==> src/rtl/paging_unit_pkg.sv <==
// Shared geometry and page-table entry layout for the paging unit.
package paging_unit_pkg;

    localparam int unsigned VADDR_W   = 16;
    localparam int unsigned LADDR_W   = 20;
    localparam int unsigned OFFSET_W  = 10;
    localparam int unsigned INDEX_W   = 6;
    localparam int unsigned FRAME_W   = 10;
    localparam int unsigned PTE_W     = 16;
    localparam int unsigned NUM_PAGES = 64;

    typedef struct packed {
        logic [5:0] reserved;
        logic [9:0] frame;
    } pte_t;

    // Reset content of a slot: each page maps onto the frame of the same number.
    function automatic pte_t identityPte(input logic [INDEX_W-1:0] idx);
        pte_t p;
        p.reserved = '0;
        p.frame    = {{(FRAME_W-INDEX_W){1'b0}}, idx};
        return p;
    endfunction

endpackage

==> src/rtl/paging_unit_page_table.sv <==
// 64x16 page-table register file: one synchronous write port, one combinational read port.
module paging_unit_page_table
    import paging_unit_pkg::*;
(
    input  logic               clk,
    input  logic               rstN,
    input  logic               wrEn,
    input  logic [INDEX_W-1:0] wrIndex,
    input  logic [PTE_W-1:0]   wrData,
    input  logic [INDEX_W-1:0] rdIndex,
    output pte_t               rdPte
);

    pte_t table_q [NUM_PAGES];

    always_ff @(posedge clk or negedge rstN) begin
        if (!rstN) begin
            for (int unsigned i = 0; i < NUM_PAGES; i++) begin
                table_q[i] <= identityPte(i[INDEX_W-1:0]);
            end
        end else if (wrEn) begin
            table_q[wrIndex] <= pte_t'(wrData);
        end
    end

    assign rdPte = table_q[rdIndex];

endmodule

==> src/rtl/paging_unit.sv <==
// Virtual-to-logical address translator: page index selects a table entry whose frame replaces it.
module paging_unit
    import paging_unit_pkg::*;
(
    input  logic               Clk,
    input  logic               Rst,
    input  logic               WE,
    input  logic [INDEX_W-1:0] WPTI,
    input  logic [PTE_W-1:0]   WPTE,
    input  logic [VADDR_W-1:0] VAddr,
    output logic [LADDR_W-1:0] LAddr
);

    logic [INDEX_W-1:0]  pageIndex;
    logic [OFFSET_W-1:0] pageOffset;
    pte_t                curPte;
    logic [5:0]          unusedReserved;

    assign pageIndex  = VAddr[VADDR_W-1:OFFSET_W];
    assign pageOffset = VAddr[OFFSET_W-1:0];

    paging_unit_page_table pageTable (
        .clk     (Clk),
        .rstN    (Rst),
        .wrEn    (WE),
        .wrIndex (WPTI),
        .wrData  (WPTE),
        .rdIndex (pageIndex),
        .rdPte   (curPte)
    );

    // Reserved PTE bits are kept in the table but play no part in translation.
    assign unusedReserved = curPte.reserved;
    assign LAddr          = {curPte.frame, pageOffset};

endmodule

==> config.mk <==
export PLATFORM = ihp-sg13g2
export DESIGN_NAME = paging_unit
export DESIGN_NICKNAME = d
export VERILOG_FILES = /design/src/rtl/paging_unit_pkg.sv /design/src/rtl/paging_unit_page_table.sv /design/src/rtl/paging_unit.sv
export SDC_FILE = /design/constraint.sdc
export NUM_CORES = 1
export LEC_CHECK = 0
export BUFFER_PORTS_ARGS = -buffer_cell sg13g2_buf_4
export CAP_MARGIN = 20
export CORE_MARGIN = 22
export CORE_UTILIZATION = 54
export CTS_BUF_LIST = sg13g2_buf_4 sg13g2_buf_8 sg13g2_buf_16
export CTS_CLUSTER_SIZE = 8
export DETAILED_ROUTE_END_ITERATION = 10
export PLACE_DENSITY = 0.73
export SYNTH_ARGS = -nofsm -noshare
export SYNTH_HDL_FRONTEND = slang
export SYNTH_SLANG_ARGS = --single-unit
==> constraint.sdc <==
create_clock -name Clk -period 3.7 [get_ports Clk]
set_clock_uncertainty 0.2 [all_clocks]
set_input_delay 0.925 -clock Clk [delete_from_list [all_inputs] [get_ports Clk]]
set_output_delay 0.925 -clock Clk [all_outputs]
set_load 0.1 [all_outputs]
==> results.toml, run 1 <==
[sta]
drv_fanout = 1
fin_crit_sh = 0.977
drv_slew = 0
relSlewSlack = 0.779
tightest_slew_ns = 0.554
max_freq_mhz = 277
setup_viol = 0
holdWs_ns = 0.0820
layout_min_cycle_time_ns = 3.61
setup_ws_ns = 0.0867
hold_viol = 0
rsz0062_at_grt = "yes"

[yosys]
post_synth.cell_area_avg_um2 = 24.1
netlist_top_cells_area = "dfrbpq_1 56%, mux2_1 13%, mux4_1 11%, o21ai_1 3.5%, nand2_1 3.3%"
mappedNetlistArea_um2 = 56300
yosys.cell_types.count = 30
ys_seq_area_frac = 0.557
synth_xor_area_frac = 0
synthesis.nets = 2376
synth_top_area_share = 0.557
synthCells = 2335
synthMuxAreaShare = 0.248
synth-simple-area-share = 0.0653
synth-compound-area-share = 0.0557
synth_comb_area_leader = "multiplexers"
yosysTopAreaCell = "dfrbpq_1"
ys_ff_latch = 640
ys_warn_count = 1

[flow_run]
drv_cap = 0

[setup_path]
r2r_end = "pageTable.table_q[128]"
startpoint_type = "primary input"
crit_required_ns = 2.57
reg2reg_from = "pageTable.table_q[128]"
reg2reg_depth = 2
worstPathArrival_ns = 2.49
reg2reg_slack_ns = 3.01
crit_fanout = 8
startpoint = "VAddr[12]"
critPathCaptureType = "primary output"
worstSetupEndpoint = "LAddr[19]"
crit_type = "primary input to primary output"

[cells_and_area]
postLayoutCellArea_um2 = 61000
reg_top3 = "pageTable.table_q: 640 flops"
drive_gt1_frac = 0.101
top_register = "pageTable.table_q"
largest_reg_flops = 640
area_growth_pct = 8.40
layout_common_cells = "640 x dfrbpq_1, 416 x mux2_1, 332 x buf_1"
antenna_cells = 0
final_common_cell = "dfrbpq_1"
finalNetCount = 2656

[clock_tree]
cts_setup_buffers = 0
htreeDepth = 4
tritoncts = "done"
cts_buffers = 97
clk_path_buf_depth = 3
cts.sink_count = 640
postCtsHoldBufs = 0
clk_pin_slew_ns = 0.02
clk_root_buffer_cell = "buf_16"
insertion_delay_ns = 0.34

[drt]
route.metal4.wl_um = 4630
ant_nets = 0
top_layer_used = "Metal5"
wl_metal3_um = 51100
drtIter0Drc = 1209
vias = 19700
drtPass1Iterations = 5
routed_via_density = 7.53
wirelength_um = 113000
wl_metal2_um = 56500
routedWlPerCell_um = 43.2
drc = 0

[floorplan]
die_h_um = 367
num_io_pins = 61
die_w_um = 367
die_area_um2 = 135000
n_tap_cell = 0
coreArea_um2 = 104000
rows = 85
start_util = 0.543

[placed_design]
dp_hpwl_um = 85300
place_area_um2 = 56600
pre_cts_ws_ns = -0.195
io_buffer_count = 34
gp_congestion = 0.540

[global_routing]
grt_overflow_total = 0
grt.total_usage = 0.109
antenna_found_initial = 1
grt_max_degree = 17
grt_first_pass_wirelength_um = 166000
grt_pass1_vias = 20800

[outcome]
violations = "max-fanout violations"
status = "complete, but fails checks"

[power_and_ir_drop]
ir_drop_mv = 13.8
leakage_nw = 3150
powerDensity_nw_per_um2 = 303

[worst_hold_path]
min_path_type = "register to register"
==> what timing repair did <==
action | CTS | global route
cloned | 0 | 0
endpoints found under the setup margin | 8 | 5
resized for setup | 3 | 6
pin swaps | 0 | 4
==> cells in the mapped netlist (all sizes together) <==
cell type and instances:
nor3 8, nand3 6, nor2b 12, a21oi 95
nor2 131, a21o 2, a221oi 6, nor4 1
buf 261, mux2 416, nand2 263, mux4 168
o21ai 220, dfrbpq 640, and2 21, nand2b 16
inv 49, or2 5, and3 1, a22oi 14
==> layout make-up <==
cell class	count	area (um2)
clock buffers	97	4400
multi-input cells	1385	20800
inverters	49	281
repair buffers	442	4200
fillers	4811	42600
flip-flops and latches	640	31400
==> how the worst min path moves through the flow <==
| stage | start | end | slack, ns | depth (start not counted) |
|---|---|---|---|---|
| floorplan | pageTable.table_q[65] | pageTable.table_q[65] | 0.06 | 2 |
| global placement | pageTable.table_q[400] | pageTable.table_q[400] | 0.07 | 2 |
| detailed placement | pageTable.table_q[964] | pageTable.table_q[964] | 0.08 | 2 |
| CTS | pageTable.table_q[964] | pageTable.table_q[964] | 0.08 | 2 |
| global route | pageTable.table_q[577] | pageTable.table_q[577] | 0.09 | 2 |
| finish | pageTable.table_q[130] | pageTable.table_q[130] | 0.08 | 2 |
==> critical path, cell delays in order <==
cell and delay, ns:
buf_4 0.12, buf_16 0.11, buf_8 0.10, buf_4 0.15
o21ai_1 0.23, a221oi_1 0.33, a21oi_2 0.07, o21ai_1 0.26
buf_8 0.18
==> layer usage <==
layer,track usage,up-vias
Metal5,0.00189,-
Metal1,-,9480
Metal4,0.00365,25
Metal2,0.260,9612
Metal3,0.179,553
==> stage by stage <==
step	setup TNS, ns	cells	total power, mW	util
after floorplan	0	2335	12.1	-
after global placement	0	2515	12.6	0.546
after detailed placement	-1.05	2516	12.7	0.546
after CTS	0	2613	18.4	0.588
after global routing	-0.0458	2613	18.9	0.589
final	0	2613	18.5	0.589
==> cell families (layout without fill, tap and decap cells) <==
family | after synthesis | count (layout)
flops | 640 | 640
mux | 584 | 584
simple gates | 464 | 464
compound gates | 337 | 337
buf+inv | 310 | 588
==> report_power, final <==
part	switching [mW]	internal, mW
clock network	2.02	3.81
registers	0.324	10.6
logic	0.830	0.861
total	3.17	15.3
(Power assumes the default switching activity.)
==> inputs of run 2 (changes only) <==
==> constraint.sdc (replaced) <==
create_clock -name Clk -period 3.5 [get_ports Clk]
set_clock_uncertainty 0.2 [all_clocks]
set_input_delay 0.875 -clock Clk [delete_from_list [all_inputs] [get_ports Clk]]
set_output_delay 0.875 -clock Clk [all_outputs]
set_load 0.1 [all_outputs]
==> run 2 against run 1 <==
- the flow still finishes with violations (max-fanout violations)
- die area unchanged
- sequential share of layout area fell by 0.29 points
- via count up 0.72%
- non-clock buffer count increased by 8
- critical endpoint is now LAddr[12]
- power grew 5.9%
- critical path type unchanged
==> results.toml, run 2 (synthesized netlist as in run 1, its figures left out) <==
[power_and_ir_drop]
combPwrFrac = 0.093
p_int_mw = 16.2
p_sw_frac = 0.172
power.switching_mw = 3.37
powerDensity_nw_per_um2 = 319
seqPwrFrac = 0.592
ir_drop_mv = 4.02
leakage_nw = 3140
clkPwrFrac = 0.316

[global_routing]
busiest_layer = "Metal2"
grt_overflow_total = 0
grt.total_usage = 0.109
use_metal2 = 0.261
use_metal3 = 0.178
gr-usage-metal4 = 0.00564
grt_pass1_vias = 20700
grt_max_degree = 17
grt_first_pass_wirelength_um = 166000
antenna_found_initial = 0

[clock_tree]
cts_buffers = 97
insertion_delay_ns = 0.34
htreeDepth = 4
clk_pin_slew_ns = 0.02
tritoncts = "done"
clk_root_buffer_cell = "buf_16"
clk_path_buf_depth = 3
cts.sink_count = 640

[setup_path]
crit_type = "primary input to primary output"
startpoint_type = "primary input"
critPathCaptureType = "primary output"
worstPathArrival_ns = 2.38
crit_fanout = 8
crit_required_ns = 2.42

[placed_design]
dp_hpwl_um = 85200
io_buffer_count = 34
dpl.cell_count = 2523
gp_congestion = 0.532
place_area_um2 = 56800

[sta]
drv_slew = 0
holdWs_ns = 0.0803
max_freq_mhz = 289
drv_fanout = 1
relSlewSlack = 0.791
hold_viol = 0
layout_min_cycle_time_ns = 3.46
setup_viol = 0
tightest_slew_ns = 0.524
fin_crit_sh = 0.988

[outcome]
status = "complete, but fails checks"
violations = "max-fanout violations"

[drt]
wl_metal2_um = 57000
drtPass1Iterations = 5
routed_via_density = 7.56
vias = 19800
drtIter0Drc = 1106
routedWlPerCell_um = 43.1
route.metal4.wl_um = 4360
drc = 0
wirelength_um = 113000
wl_metal3_um = 51300
ant_nets = 0

[cells_and_area]
drive_gt1_frac = 0.111
top_register = "pageTable.table_q"
final_common_cell = "dfrbpq_1"
postLayoutCellArea_um2 = 61400
utilization = 0.592
reg_top3 = "pageTable.table_q: 640 flops"
antenna_cells = 0
layout_common_cells = "640 x dfrbpq_1, 416 x mux2_1, 314 x buf_1"
stdcell_count = 2621
fillers = 4803
area_growth_pct = 9.02
finalNetCount = 2664
largest_reg_flops = 640

[floorplan]
n_tap_cell = 0
die_area_um2 = 135000
die_w_um = 367
coreArea_um2 = 104000
start_util = 0.543
rows = 85
die_h_um = 367
num_io_pins = 61

[worst_hold_path]
min_path_type = "register to register"

[flow_run]
drv_cap = 0
## run 2: through the flow
step | total power, mW | setup slack, ns | setup TNS, ns
after global placement | 13.3 | -0.0926 | -0.136
final | 19.6 | 0.0436 | 0
after detailed placement | 13.4 | -0.433 | -2.49
after global routing | 20.0 | -0.0291 | -0.0291
after CTS | 19.5 | 0.000653 | 0
after floorplan | 12.8 | 0.100 | 0
## run 2: path summary, 6_finish.rpt
check                                  startpoint                      to  slack [ns]  cells after the start
setup reg to reg           pageTable.table_q[549]  pageTable.table_q[549]        2.83                      2
hold / removal             pageTable.table_q[660]  pageTable.table_q[660]        0.08                      2
setup / recovery                        VAddr[11]               LAddr[12]        0.04                      9
min in group asynchronous                     Rst  pageTable.table_q[433]        0.72                      2
max in group asynchronous                     Rst  pageTable.table_q[375]        1.52                      5
hold reg to reg            pageTable.table_q[660]  pageTable.table_q[660]        0.08                      2
## run 2: layout make-up
cell class / instances / area, um2 / share of cell area
clock buffer: 97 / 4400 / 0.0717
inverter: 49 / 281 / 0.00458
multi-input combinational: 1385 / 20800 / 0.339
sequential: 640 / 31400 / 0.511
timing repair buffer: 450 / 4550 / 0.0742
## run 2: worst max-delay path: stages
cell and delay, ns:
buf_4 0.14, buf_2 0.15, mux4_1 0.16, o21ai_1 0.31
a221oi_1 0.19, buf_2 0.13, a21oi_1 0.12, a21oi_2 0.14
buf_8 0.15
## run 2: timing repair
action,CTS,global route
hold endpoints to repair,0,0
resized for setup,11,11
hold buffers,0,0
setup buffers,0,2
pin swaps,3,9
setup endpoints to repair,10,10
## run 2: power by group through the flow
stage | sequential, mW | combinational [mW] | clock, mW
6_report | 11.6 | 1.81 | 6.17
5_1_grt | 11.6 | 1.94 | 6.42
4_1_cts | 11.6 | 1.79 | 6.16
3_5_place_dp | 11.6 | 1.76 | 0
3_3_place_gp | 11.6 | 1.72 | 0
2_1_floorplan | 11.5 | 1.27 | 0
## run 2: metal layers
layer,part of all wire,vias to the layer above
Metal5,0.0026,-
Metal4,0.039,17
Metal3,0.45,531
Metal2,0.50,9780
Metal1,-,9484
==> inputs of run 3 (changes only) <==
--- a/config.mk
+++ b/config.mk
@@ -7,12 +7,14 @@
 export LEC_CHECK = 0
 export BUFFER_PORTS_ARGS = -buffer_cell sg13g2_buf_4
 export CAP_MARGIN = 20
+export CELL_PAD_IN_SITES_DETAIL_PLACEMENT = 1
+export CELL_PAD_IN_SITES_GLOBAL_PLACEMENT = 1
 export CORE_MARGIN = 22
-export CORE_UTILIZATION = 54
+export CORE_UTILIZATION = 53
 export CTS_BUF_LIST = sg13g2_buf_4 sg13g2_buf_8 sg13g2_buf_16
 export CTS_CLUSTER_SIZE = 8
 export DETAILED_ROUTE_END_ITERATION = 10
-export PLACE_DENSITY = 0.73
+export PLACE_DENSITY_LB_ADDON = 0.1
 export SYNTH_ARGS = -nofsm -noshare
 export SYNTH_HDL_FRONTEND = slang
 export SYNTH_SLANG_ARGS = --single-unit
==> run 3 against run 2 <==
- the flow still finishes with violations (max-fanout violations)
- worst hold slack better by 0.00088 ns
- flip-flop and latch count stayed put
- register-to-register slack worse by 0.02 ns
- combinational power increased by 2%
- via count decreased by 1.3%
- final cell count increased by 0.53%
- design area up 0.63%
- sequential power is essentially flat
- count of clock-buffer cells in the layout stayed put
- critical path depth increased by 2
- fmax grew 0.26%
- critical path type unchanged
- largest power group unchanged
==> results.toml, run 3 (synthesized netlist as in run 1, its figures left out) <==
[drt]
drtPass1Iterations = 7
routedWlPerCell_um = 45.8
route.metal4.wl_um = 1870
drc = 0
ant_nets = 0
drtIter0Drc = 1037
wl_metal3_um = 55000
vias = 19600
wirelength_um = 121000
routed_via_density = 7.42
wl_metal2_um = 63300

[floorplan]
n_tap_cell = 0
die_area_um2 = 137000
coreArea_um2 = 106000
num_io_pins = 61
start_util = 0.532
die_w_um = 370
rows = 86
die_h_um = 370

[cells_and_area]
largest_reg_flops = 640
stdcell_count = 2635
drive_gt1_frac = 0.119
fillers = 5735
final_common_cell = "dfrbpq_1"
utilization = 0.584
area_growth_pct = 9.71
layout_common_cells = "640 x dfrbpq_1, 415 x mux2_1, 310 x buf_1"
top_register = "pageTable.table_q"
antenna_cells = 0
postLayoutCellArea_um2 = 61700
reg_top3 = "pageTable.table_q: 640 flops"
finalNetCount = 2678

[placed_design]
io_buffer_count = 34
place_area_um2 = 56900
dpl.cell_count = 2534
gp_congestion = 0.486
dp_hpwl_um = 91700

[clock_tree]
cts.sink_count = 640
clk_path_buf_depth = 3
tritoncts = "done"
insertion_delay_ns = 0.33
clk_root_buffer_cell = "buf_16"
cts_buffers = 97
clk_pin_slew_ns = 0.02
postCtsHoldBufs = 0
htreeDepth = 4

[sta]
setup_viol = 0
drv_fanout = 1
drv_slew = 0
holdWs_ns = 0.0812
layout_min_cycle_time_ns = 3.45
max_freq_mhz = 290
hold_viol = 0
rsz0062_at_grt = "no"
tightest_slew_ns = 0.609
fin_crit_sh = 0.985
relSlewSlack = 0.757

[setup_path]
startpoint_type = "primary input"
reg2reg_from = "pageTable.table_q[80]"
crit_required_ns = 2.42
crit_fanout = 8
crit_path_cell_trace = "buf_8 > buf_16 > buf_2 > mux4_1 > o21ai_1 > a221oi_1 > buf_2 > a21oi_1 > buf_2 > a21oi_2 > buf_8"
reg2reg_depth = 2
cpMostUsedCell = "buf_2"
max_stage_delay_ns = 0.22
worstPathArrival_ns = 2.37
critPathCaptureType = "primary output"
crit_type = "primary input to primary output"
crit_path_top_delay_cell = "mux4_1"
startpoint = "VAddr[10]"

[outcome]
violations = "max-fanout violations"
status = "complete, but fails checks"

[power_and_ir_drop]
design_power_total_mw = 19.6
powerDensity_nw_per_um2 = 317
ir_drop_mv = 3.53
leakage_nw = 3040

[global_routing]
grt_overflow_total = 0
grt_pass1_vias = 21300
antenna_found_initial = 0
grt.total_usage = 0.114
grt_first_pass_wirelength_um = 177000
grt_max_degree = 17

[worst_hold_path]
min_path_type = "register to register"
min_from = "pageTable.table_q[180]"
whs_path_depth = 2

[flow_run]
drv_cap = 0
==> run 3: cell types whose count changed in the layout (fill, tap and decap cells not counted), sizes merged <==
cell	change
buf	+14
==> run 3: metal layers <==
| layer | global-route usage | vias up | part of all wire |
|---|---|---|---|
| Metal5 | 0.000994 | - | 0.0032 |
| Metal4 | 0.00133 | 16 | 0.015 |
| Metal3 | 0.188 | 285 | 0.46 |
| Metal2 | 0.275 | 9722 | 0.53 |
| Metal1 | - | 9531 | - |
==> run 3: path summary, 6_finish.rpt <==
check / end / slack [ns]
setup / recovery: LAddr[12] / 0.05
hold / removal: pageTable.table_q[180] / 0.08
setup reg to reg: pageTable.table_q[80] / 2.81
hold reg to reg: pageTable.table_q[180] / 0.08
max in group asynchronous: pageTable.table_q[358] / 1.51
min in group asynchronous: pageTable.table_q[677] / 0.71
==> run 3: worst max-delay path: cells and delay by family <==
family	cells	cell delay (ns)
AO/OA/AOI/OAI	4	0.62
multiplexers	1	0.22
buffers and inverters	6	0.65
==> run 3: where the power goes <==
group / internal [mW] / switching, mW / total (mW)
sequential: 11.2 / 0.342 / 11.6
combinational: 0.953 / 0.892 / 1.85
clock: 4.02 / 2.15 / 6.18
total: 16.2 / 3.39 / 19.6
==> run 3: layout make-up <==
class	instances	area [um2]	area share
timing repair buffer	464	4920	0.0796
inverter	49	287	0.00464
multi-input combinational	1385	20800	0.337
clock buffer	97	4400	0.0713
sequential	640	31400	0.508
==> run 3: through the flow <==
| step | setup slack [ns] | TNS [ns] |
|---|---|---|
| global placement | -0.113 | -0.380 |
| CTS | 0.000545 | 0 |
| finish | 0.0524 | 0 |
| floorplan | 0.100 | 0 |
| global route | 0.00189 | 0 |
| detailed placement | -0.109 | -0.406 |
==> run 3: repair_timing <==
action / 4_1_cts / 5_1_grt
setup buffers: 1 / 3
resized for setup: 23 / 22
endpoints found under the setup margin: 6 / 9
pin swaps: 5 / 6
